**config.mk**
```make
export PLATFORM = ihp-sg13g2
export DESIGN_NAME = stream_demux_nway
export DESIGN_NICKNAME = d
export VERILOG_FILES = /design/src/rtl/stream_demux_nway_pkg.sv /design/src/rtl/stream_demux_nway_fifo2.sv /design/src/rtl/stream_demux_nway.sv
export SDC_FILE = /design/constraint.sdc
export NUM_CORES = 1
export LEC_CHECK = 0
export BUFFER_PORTS_ARGS = -buffer_cell sg13g2_buf_4
export CAP_MARGIN = 10
export CORE_MARGIN = 35
export CORE_UTILIZATION = 59
export DETAILED_ROUTE_END_ITERATION = 12
export HOLD_SLACK_MARGIN = 0.12
export PLACE_DENSITY = 0.93
export RECOVER_POWER = 25
export SLEW_MARGIN = 10
export SYNTH_ARGS = -nofsm -noshare
export SYNTH_HDL_FRONTEND = slang
export SYNTH_HIERARCHICAL = 1
export SYNTH_SLANG_ARGS = --single-unit
```
**constraint.sdc**
```tcl
create_clock -name clk -period 1.8 [get_ports clk]
set_input_delay 0.18 -clock clk [delete_from_list [all_inputs] [get_ports clk]]
set_output_delay 0.18 -clock clk [all_outputs]
set_load 0.05 [all_outputs]
```
**src/rtl/stream_demux_nway_pkg.sv**
```systemverilog
// Shared constants for the buffered 1-to-N stream demultiplexer:
// per-port FIFO depth/count width and default geometry.
package stream_demux_nway_pkg;
   localparam int FIFO_DEPTH  = 2;
   localparam int CNT_W       = 2;
   localparam int DEF_WIDTH   = 32;
   localparam int DEF_NUM_OUT = 8;
   localparam int DEF_SEL_W   = 3;
endpackage

```
**src/rtl/stream_demux_nway_fifo2.sv**
```systemverilog
// demux_fifo2: 2-entry head/tail FIFO. The head register keeps the last
// popped value when the FIFO drains, so dout never goes stale-to-zero.
module demux_fifo2
   import stream_demux_nway_pkg::*;
#(
   parameter int WIDTH = DEF_WIDTH
) (
   input  logic             clk,
   input  logic             rst_n,
   input  logic             push,
   input  logic             pop,
   input  logic [WIDTH-1:0] din,
   output logic [WIDTH-1:0] dout,
   output logic             full,
   output logic [CNT_W-1:0] count
);
   logic [WIDTH-1:0] head, tail;
   logic             do_push, do_pop;

   assign full    = (count == CNT_W'(FIFO_DEPTH));
   assign do_push = push & ~full;
   assign do_pop  = pop & (count != '0);
   assign dout    = head;

   always_ff @(posedge clk) begin
      if (!rst_n) begin
         count <= '0;
         head  <= '0;
         tail  <= '0;
      end else begin
         count <= count + CNT_W'(do_push) - CNT_W'(do_pop);
         if (do_pop) begin
            // full FIFO shifts tail into head; at one entry a same-cycle push becomes the head
            if (count == CNT_W'(FIFO_DEPTH)) head <= tail;
            else if (do_push)                head <= din;
         end else if (do_push) begin
            if (count == '0) head <= din;
            else             tail <= din;
         end
      end
   end
endmodule

```
**src/rtl/stream_demux_nway.sv**
```systemverilog
// stream_demux_nway: 1-to-N valid/ready demux with a 2-entry FIFO per port.
// Optional broadcast input in_bcast when STREAM_DEMUX_BCAST_EN is defined.
module stream_demux_nway
   import stream_demux_nway_pkg::*;
#(
   parameter int WIDTH   = DEF_WIDTH,
   parameter int NUM_OUT = DEF_NUM_OUT,
   parameter int SEL_W   = DEF_SEL_W
) (
   input  logic                     clk,
   input  logic                     rst_n,
   input  logic                     in_valid,
   output logic                     in_ready,
   input  logic [WIDTH-1:0]         in_data,
   input  logic [SEL_W-1:0]         in_sel,
`ifdef STREAM_DEMUX_BCAST_EN
   input  logic                     in_bcast,
`endif
   output logic [NUM_OUT-1:0]       out_valid,
   input  logic [NUM_OUT-1:0]       out_ready,
   output logic [NUM_OUT*WIDTH-1:0] out_data,
   output logic                     drop_err
);
   localparam int SEL_N = 1 << SEL_W;

   logic [NUM_OUT-1:0]            full, push;
   logic [NUM_OUT-1:0][CNT_W-1:0] cnt;
   logic [SEL_N-1:0]              full_pad;
   logic                          sel_oor, bcast, fire;

`ifdef STREAM_DEMUX_BCAST_EN
   assign bcast = in_bcast;
`else
   assign bcast = 1'b0;
`endif

   // pad so any in_sel value indexes safely; unused selects read as not-full
   always_comb begin
      full_pad               = '0;
      full_pad[NUM_OUT-1:0]  = full;
   end

   assign sel_oor  = (32'(in_sel) >= NUM_OUT);
   assign in_ready = rst_n & (bcast ? ~|full : (sel_oor | ~full_pad[in_sel]));
   assign fire     = in_valid & in_ready;

   for (genvar i = 0; i < NUM_OUT; i++) begin : g_port
      assign push[i]      = fire & (bcast | (32'(in_sel) == i));
      assign out_valid[i] = (cnt[i] != '0);

      demux_fifo2 #(.WIDTH(WIDTH)) u_fifo (
         .clk   (clk),
         .rst_n (rst_n),
         .push  (push[i]),
         .pop   (out_ready[i]),
         .din   (in_data),
         .dout  (out_data[i*WIDTH +: WIDTH]),
         .full  (full[i]),
         .count (cnt[i])
      );
   end

   always_ff @(posedge clk) begin
      if (!rst_n)                        drop_err <= 1'b0;
      else if (fire & ~bcast & sel_oor)  drop_err <= 1'b1;
   end
endmodule

```
Yosys cells after proc, flatten, opt, wreduce, memory -nomap -nowiden

Index checks and enable logic that the tools add are counted.

Add/sub/neg operators: 16
$lt $le $gt $ge: 1
Eq/ne operators: 15
Multiplexer cells: 42
Bitwise logic cells: 51
Reduce and logical (&&, ||, !) cells: 57

Operator list:

| cell                 | number |
|---|---|
| $mux W32             | 40 |
| $reduce_bool A2 Y1   | 32 |
| $reduce_and A3 Y1    | 16 |
| $and A1 B1 Y1        | 26 |
| $not A1 Y1           | 25 |
| $add A2 B1 Y2        | 8 |
| $eq A2 B2 Y1 const B | 8 |
| $logic_not A2 Y1     | 8 |
| $sub A2 B1 Y2        | 8 |
| $eq A3 B3 Y1 const B | 4 |
| $eq A3 B2 Y1 const B | 2 |
| $lt A3 B4 Y1 const B | 1 |
| $bmux W1 S3          | 1 |
| $eq A3 B1 Y1 const B | 1 |
| $logic_not A3 Y1     | 1 |
| $mux W1              | 1 |

Register bits after elaboration: 528
Bits of input ports: 46
Output and inout bits: 266

Logic depth before layout (Yosys ltp)

Depth after elaboration: 11
Depth in mapped cells: 10

Hierarchy

The synthesis kept the hierarchy.

By module, submodules not included:

| module            | instances | cells each | area an instance (um^2) | seq. area each (um^2) |
|---|---|---|---|---|
| demux_fifo2       | 8         | 331        | 6,121.8                 | 3,233.3 |
| stream_demux_nway | 1         | 32         | 406.4                   | 0.0 |

Worst setup path after synthesis

No wires, ideal clock.

Path type: input -> register
Start point: input in_sel[0]
End point: register g_port[3].u_fifo.head[0]
Library setup time: 0.132 ns
Arrival time: 1.296 ns
Slack: 0.372 ns
Stages on the path: 10
Path through: buf_16 > mux2_1 > nand3b_1 > nor3_1 > and2_1 > buf_1 > a21o_1 > buf_4 > buf_4 > a221oi_1

Cells in the longest elaborated chain, start to end: 9
Elaborated cells on any way between the ends: 11
Those cells by class: eq/ne (1); mux (2); bitwise (5); reduce/logical (3)

RTL lines:

| what                                   | line                          | RTL |
|---|---|---|
| from (decl)                            | stream_demux_nway.sv:15       | `input logic [SEL_W-1:0] in_sel,` |
| $bmux W1 S3                            | stream_demux_nway.sv:44       | `assign in_ready = rst_n & (bcast ? ~\|full : (sel_oor \| ~full_pad[in_sel]));` |
| $mux W1 (implied by the code)          | stream_demux_nway.sv:44       |  |
| $not A1 Y1                             | stream_demux_nway.sv:44       |  |
| $and A1 B1 Y1                          | stream_demux_nway.sv:44       |  |
| $and A1 B1 Y1                          | stream_demux_nway.sv:45       | `assign fire = in_valid & in_ready;` |
| $and A1 B1 Y1 (*)                      | stream_demux_nway.sv:48       | `assign push[i] = fire & (bcast \| (32'(in_sel) == i));` |
| net push[3]                            | stream_demux_nway.sv:26       | `logic [NUM_OUT-1:0] full, push;` |
| $and A1 B1 Y1 (*)                      | stream_demux_nway_fifo2.sv:21 | `assign do_push = push & ~full;` |
| $reduce_bool A2 Y1 (no source line)    | --                            |  |
| $reduce_and A3 Y1 (no source line) (*) | --                            |  |
| to (signal assigned)                   | stream_demux_nway_fifo2.sv:34 | `if (count == CNT_W'(FIFO_DEPTH)) head <= tail;` |
| to (signal assigned)                   | stream_demux_nway_fifo2.sv:35 | `else if (do_push) head <= din;` |
| to (signal assigned)                   | stream_demux_nway_fifo2.sv:37 | `if (count == '0) head <= din;` |
| to (decl)                              | stream_demux_nway_fifo2.sv:17 | `logic [WIDTH-1:0] head, tail;` |

Mark *: on every way through the listed nets, which the timed path passes. The rest lies on a longest branch. The select of a mux whose other input is x is not followed.
A chain may end at the register's enable or synchronous reset.

Worst setup path after layout

Start point: register g_port[3].u_fifo.count[1]
End point: register g_port[3].u_fifo.head[18]

Cells in the longest elaborated chain, start to end: 10
Elaborated cells on any way between the ends: 18
Those cells by class: eq/ne (1); mux (4); bitwise (7); reduce/logical (6)

RTL lines:

| what                                   | line                          | RTL |
|---|---|---|
| from (decl)                            | stream_demux_nway_fifo2.sv:15 | `output logic [CNT_W-1:0] count` |
| from (signal assigned)                 | stream_demux_nway_fifo2.sv:31 | `count <= count + CNT_W'(do_push) - CNT_W'(do_pop);` |
| $eq A2 B2 Y1 (*)                       | stream_demux_nway_fifo2.sv:20 | `assign full = (count == CNT_W'(FIFO_DEPTH));` |
| net full[3]                            | stream_demux_nway.sv:26       |  |
| $bmux W1 S3 (*)                        | stream_demux_nway.sv:44       |  |
| $mux W1 (implied by the code) (*)      | stream_demux_nway.sv:44       |  |
| $not A1 Y1 (*)                         | stream_demux_nway.sv:44       |  |
| $and A1 B1 Y1 (*)                      | stream_demux_nway.sv:44       |  |
| $and A1 B1 Y1 (*)                      | stream_demux_nway.sv:45       |  |
| $and A1 B1 Y1 (*)                      | stream_demux_nway.sv:48       |  |
| net push[3]                            | stream_demux_nway.sv:26       |  |
| $and A1 B1 Y1 (*)                      | stream_demux_nway_fifo2.sv:21 |  |
| $reduce_bool A2 Y1 (no source line)    | --                            |  |
| $reduce_and A3 Y1 (no source line) (*) | --                            |  |

Marked as above.

==> results.py <==
metrics = {
    "setup_path": {
        "max_stage_delay_ps": 250,
        "crit_buf_inv": 2,
        "reg2reg_depth": 9,
        "endpoint_kind": "flip-flop",
        "reg2reg_slack_ps": 30,
        "critPathKind": "reg -> reg",
        "path_delay_family": "simple AND/OR/NAND/NOR gates",
        "cp-start-kind": "flip-flop",
        "r2r-start": "g_port[3].u_fifo/count[1]",
        "critPathMaxFanout": 8,
        "cp_data_arrival_time_ps": 1950,
        "rr_endpoint": "g_port[3].u_fifo/dout[18]",
        "required_ps": 1980,
        "cpMaxStageDelayCell": "a21o_1",
        "path_cells": "nor2b_1, mux2_1, nand3b_1, nor3_1, buf_2, mux2_1, a21o_1, buf_2, a221oi_1",
    },
    "global_routing": {
        "grt_pass1_wl_um": 186000,
        "grt.total_usage_pct": 12.9,
        "grt_max_degree": 17,
        "use_metal4_pct": 1.10,
        "top_usage_layer": "Metal2",
        "grt_pass1_vias": 22679,
        "grt_use_metal3_pct": 21.6,
        "grt_overflow_total": 0,
        "metal2_usage_pct": 29.5,
        "antenna_found_initial": 0,
    },
    "clocking": {
        "cts_made_buffers": 83,
        "root_buffer": "buf_16",
        "clock_latency_ps": 330,
        "clk_pin_slew_ps": 30,
        "cts.sinks": 528,
        "clock_path_buffers": 3,
        "cts_tree": "done",
        "ctsHtreeMaxLevel": 4,
    },
    "logic_synthesis": {
        "synth_ff_type": "dfrbpq_1",
        "synth_top_cell_by_area": "dfrbpq_1",
        "synth_cell_types": 28,
        "ys_warn_count": 11,
        "syn_area_per_cell_um2": 18.4,
        "synth_most_common_cell": "inv_1",
        "syn_area_um2": 49400,
        "seq_area_frac_synth_pct": 52.4,
        "synth.area.top_cells": "dfrbpq_1, mux2_1, a221oi_1, nor2_1, inv_1",
        "synth_cells": 2680,
        "synth_top_area_share_pct": 52.4,
        "synth_seq_cells": 528,
        "synthTopCellsByCount": "inv_1, dfrbpq_1, mux2_1",
    },
    "sta": {
        "hold_slack_ps": 200,
        "fin_crit_ps": 1770,
        "fmax_ghz": 0.564,
        "rsz0062_at_grt": "yes",
        "worst_clock_skew_ps": 8.89,
        "worst_slew_pin_slew_ps": 461,
        "finalSetupViolations": 0,
        "hold_viol": 0,
        "drv_fanout": 1,
        "timing.slew.headroom_pct": 81.6,
        "maxSlewViolCount": 0,
        "finalSetupTns_ps": 0,
        "period_share_pct": 98.4,
    },
    "finish": {
        "post_route_cells_drive_above_1_share_pct": 8.55,
        "final_nets": 3775,
        "antenna_cells": 0,
        "instances_no_fill": 3741,
        "synthToLayoutAreaGrowth_pct": 24.0,
        "fill_cells": 3062,
    },
    "min_path": {
        "whs_endpoint": "g_port[5].u_fifo/tail[9]",
        "hold_path_startpoint": "in_data[9]",
        "hold_depth": 4,
        "hp-class": "in -> reg",
    },
    "floorplanning": {
        "core_area_um2": 81900,
        "num_io_pins": 312,
        "taps": 0,
        "initial_core_util_pct": 60.3,
        "die-area_um2": 129000,
        "die_h_um": 359,
        "rows": 75,
        "die_w_um": 359,
    },
    "power": {
        "p_int_mw": 24.4,
        "clkPwrFrac_pct": 39.6,
        "power_density_nw_per_um2": 480,
        "p_seq_share_pct": 55.1,
        "leakagePower_nw": 1800,
        "switching_power_mw": 5.02,
        "finalPower_mw": 29.4,
        "combPwrFrac_pct": 5.3,
        "irDropWorstVdd_uv": 25200,
        "p_sw_share_pct": 17.1,
    },
    "run_status": {
        "violations": "fanout limit",
        "status": "complete, but fails checks",
    },
    "routing": {
        "final_antenna_net_count": 0,
        "vias_per_cell": 6.05,
        "wl_metal3_um": 61500,
        "drt_wl_total_um": 131000,
        "first_pass_iters": 5,
        "drtIter0Drc": 1559,
        "wl_metal2_um": 60600,
        "wl_per_cell_um": 35.0,
        "remaining_drc_errors": 0,
        "num_vias": 22620,
        "metal4_length_um": 8320,
    },
    "flow_run": {
        "max_cap_viol_count": 0,
    },
    "placement": {
        "dp.cells": 3635,
        "io_buffers": 310,
        "place_congestion": 0.584,
        "hpwl_um": 88600,
    },
}
-- sequential cells by signal, indices dropped and copies added, names as in the netlist --
name                 flops
g_port.u_fifo/count     16
g_port.u_fifo/dout     256
g_port.u_fifo/tail     256
-- how the worst max path moves through the flow --
stage               depth (start not counted)                       from  slack [ps]                        end
detailed placement                         10                      rst_n         -20   g_port[4].u_fifo/dout[6]
finish                                      9  g_port[3].u_fifo/count[1]          30  g_port[3].u_fifo/dout[18]
global route                               10  g_port[3].u_fifo/count[1]         -20  g_port[3].u_fifo/dout[18]
global placement                            9                  in_sel[0]          50  g_port[1].u_fifo/dout[30]
floorplan                                  10                  in_sel[0]         370   g_port[3].u_fifo/dout[0]
CTS                                         9  g_port[7].u_fifo/count[1]          20  g_port[6].u_fifo/dout[11]
-- cell families after synthesis --
group                  after synthesis  synth area share, %
AND/OR/NAND/NOR                    590                 9.20
XOR/XNOR                             8                0.235
buffers and inverters              740                 10.7
other                                9                0.132
multiplexers                       525                 19.3
flip-flops                         528                 52.4
AO/OA/AOI/OAI                      280                 8.02
-- tightest hold or removal path: stages --
cell    delay [ps]
buf_4          120
inv_1           60
mux2_1         100
nor2_1          30
-- what timing repair did --
| action | CTS | global route |
|---|---|---|
| endpoints found under the hold margin | 12 | 0 |
| hold buffers | 9 | 0 |
| pin swaps | 0 | 5 |
| resized for setup | 2 | 16 |
| setup buffers | 0 | 0 |
| endpoints found under the setup margin | 4 | 33 |
-- power by group through the flow --
| stage | Combinational [mW] | Clock (mW) | Sequential, mW |
|---|---|---|---|
| 2_1_floorplan | 0.627 | 0 | 16.5 |
| 3_3_place_gp | 1.50 | 0 | 16.3 |
| 3_5_place_dp | 1.53 | 0 | 16.3 |
| 4_1_cts | 1.59 | 11.6 | 16.2 |
| 5_1_grt | 1.68 | 12.0 | 16.2 |
| 6_report | 1.56 | 11.6 | 16.2 |
-- final cells by class --
cell class | instances | area, um^2 | share of cell area, %
Clock buffer | 97 | 4400 | 7.18
Inverter | 530 | 2880 | 4.71
Timing Repair Buffer | 654 | 6050 | 9.88
Sequential cell | 528 | 25900 | 42.2
Tie cell | 529 | 3840 | 6.27
Multi-Input combinational cell | 1403 | 18200 | 29.7
-- layout by cell type (no fill, tap or decap), types with 8 or more instances in the layout --
cell | Yosys | routed
and2_1 | 8 | 8
buf_2 | 48 | 67
inv_1 | 530 | 530
dfrbpq_1 | 528 | 528
buf_1 | 89 | 434
or2_1 | 9 | 9
a21oi_1 | 16 | 16
nand3b_1 | 17 | 17
nor2_1 | 512 | 512
dlygate4sd3_1 | 0 | 9
xnor2_1 | 8 | 8
and3_1 | 8 | 8
a221oi_1 | 256 | 256
tiehi | 8 | 528
or3_1 | 8 | 8
mux2_1 | 521 | 521
buf_4 | 48 | 138
buf_16 | 1 | 97
-- metal layers --
| layer | vias up | part of all wire, % |
|---|---|---|
| Metal5 | - | 0.21 |
| Metal4 | 26 | 6.4 |
| Metal3 | 1083 | 47 |
| Metal2 | 10628 | 46 |
| Metal1 | 10883 | - |
-- metrics by stage --
stage	util, %	setup WS, ps	cell area, um^2
after floorplan	-	372	53200
after global placement	70.9	53.7	58100
after detailed placement	70.9	-25.0	58100
after CTS	76.5	20.5	62600
after global routing	74.8	-18.7	61300
final	74.8	28.5	61300
No activity file was read; power rests on OpenSTA's default activity.
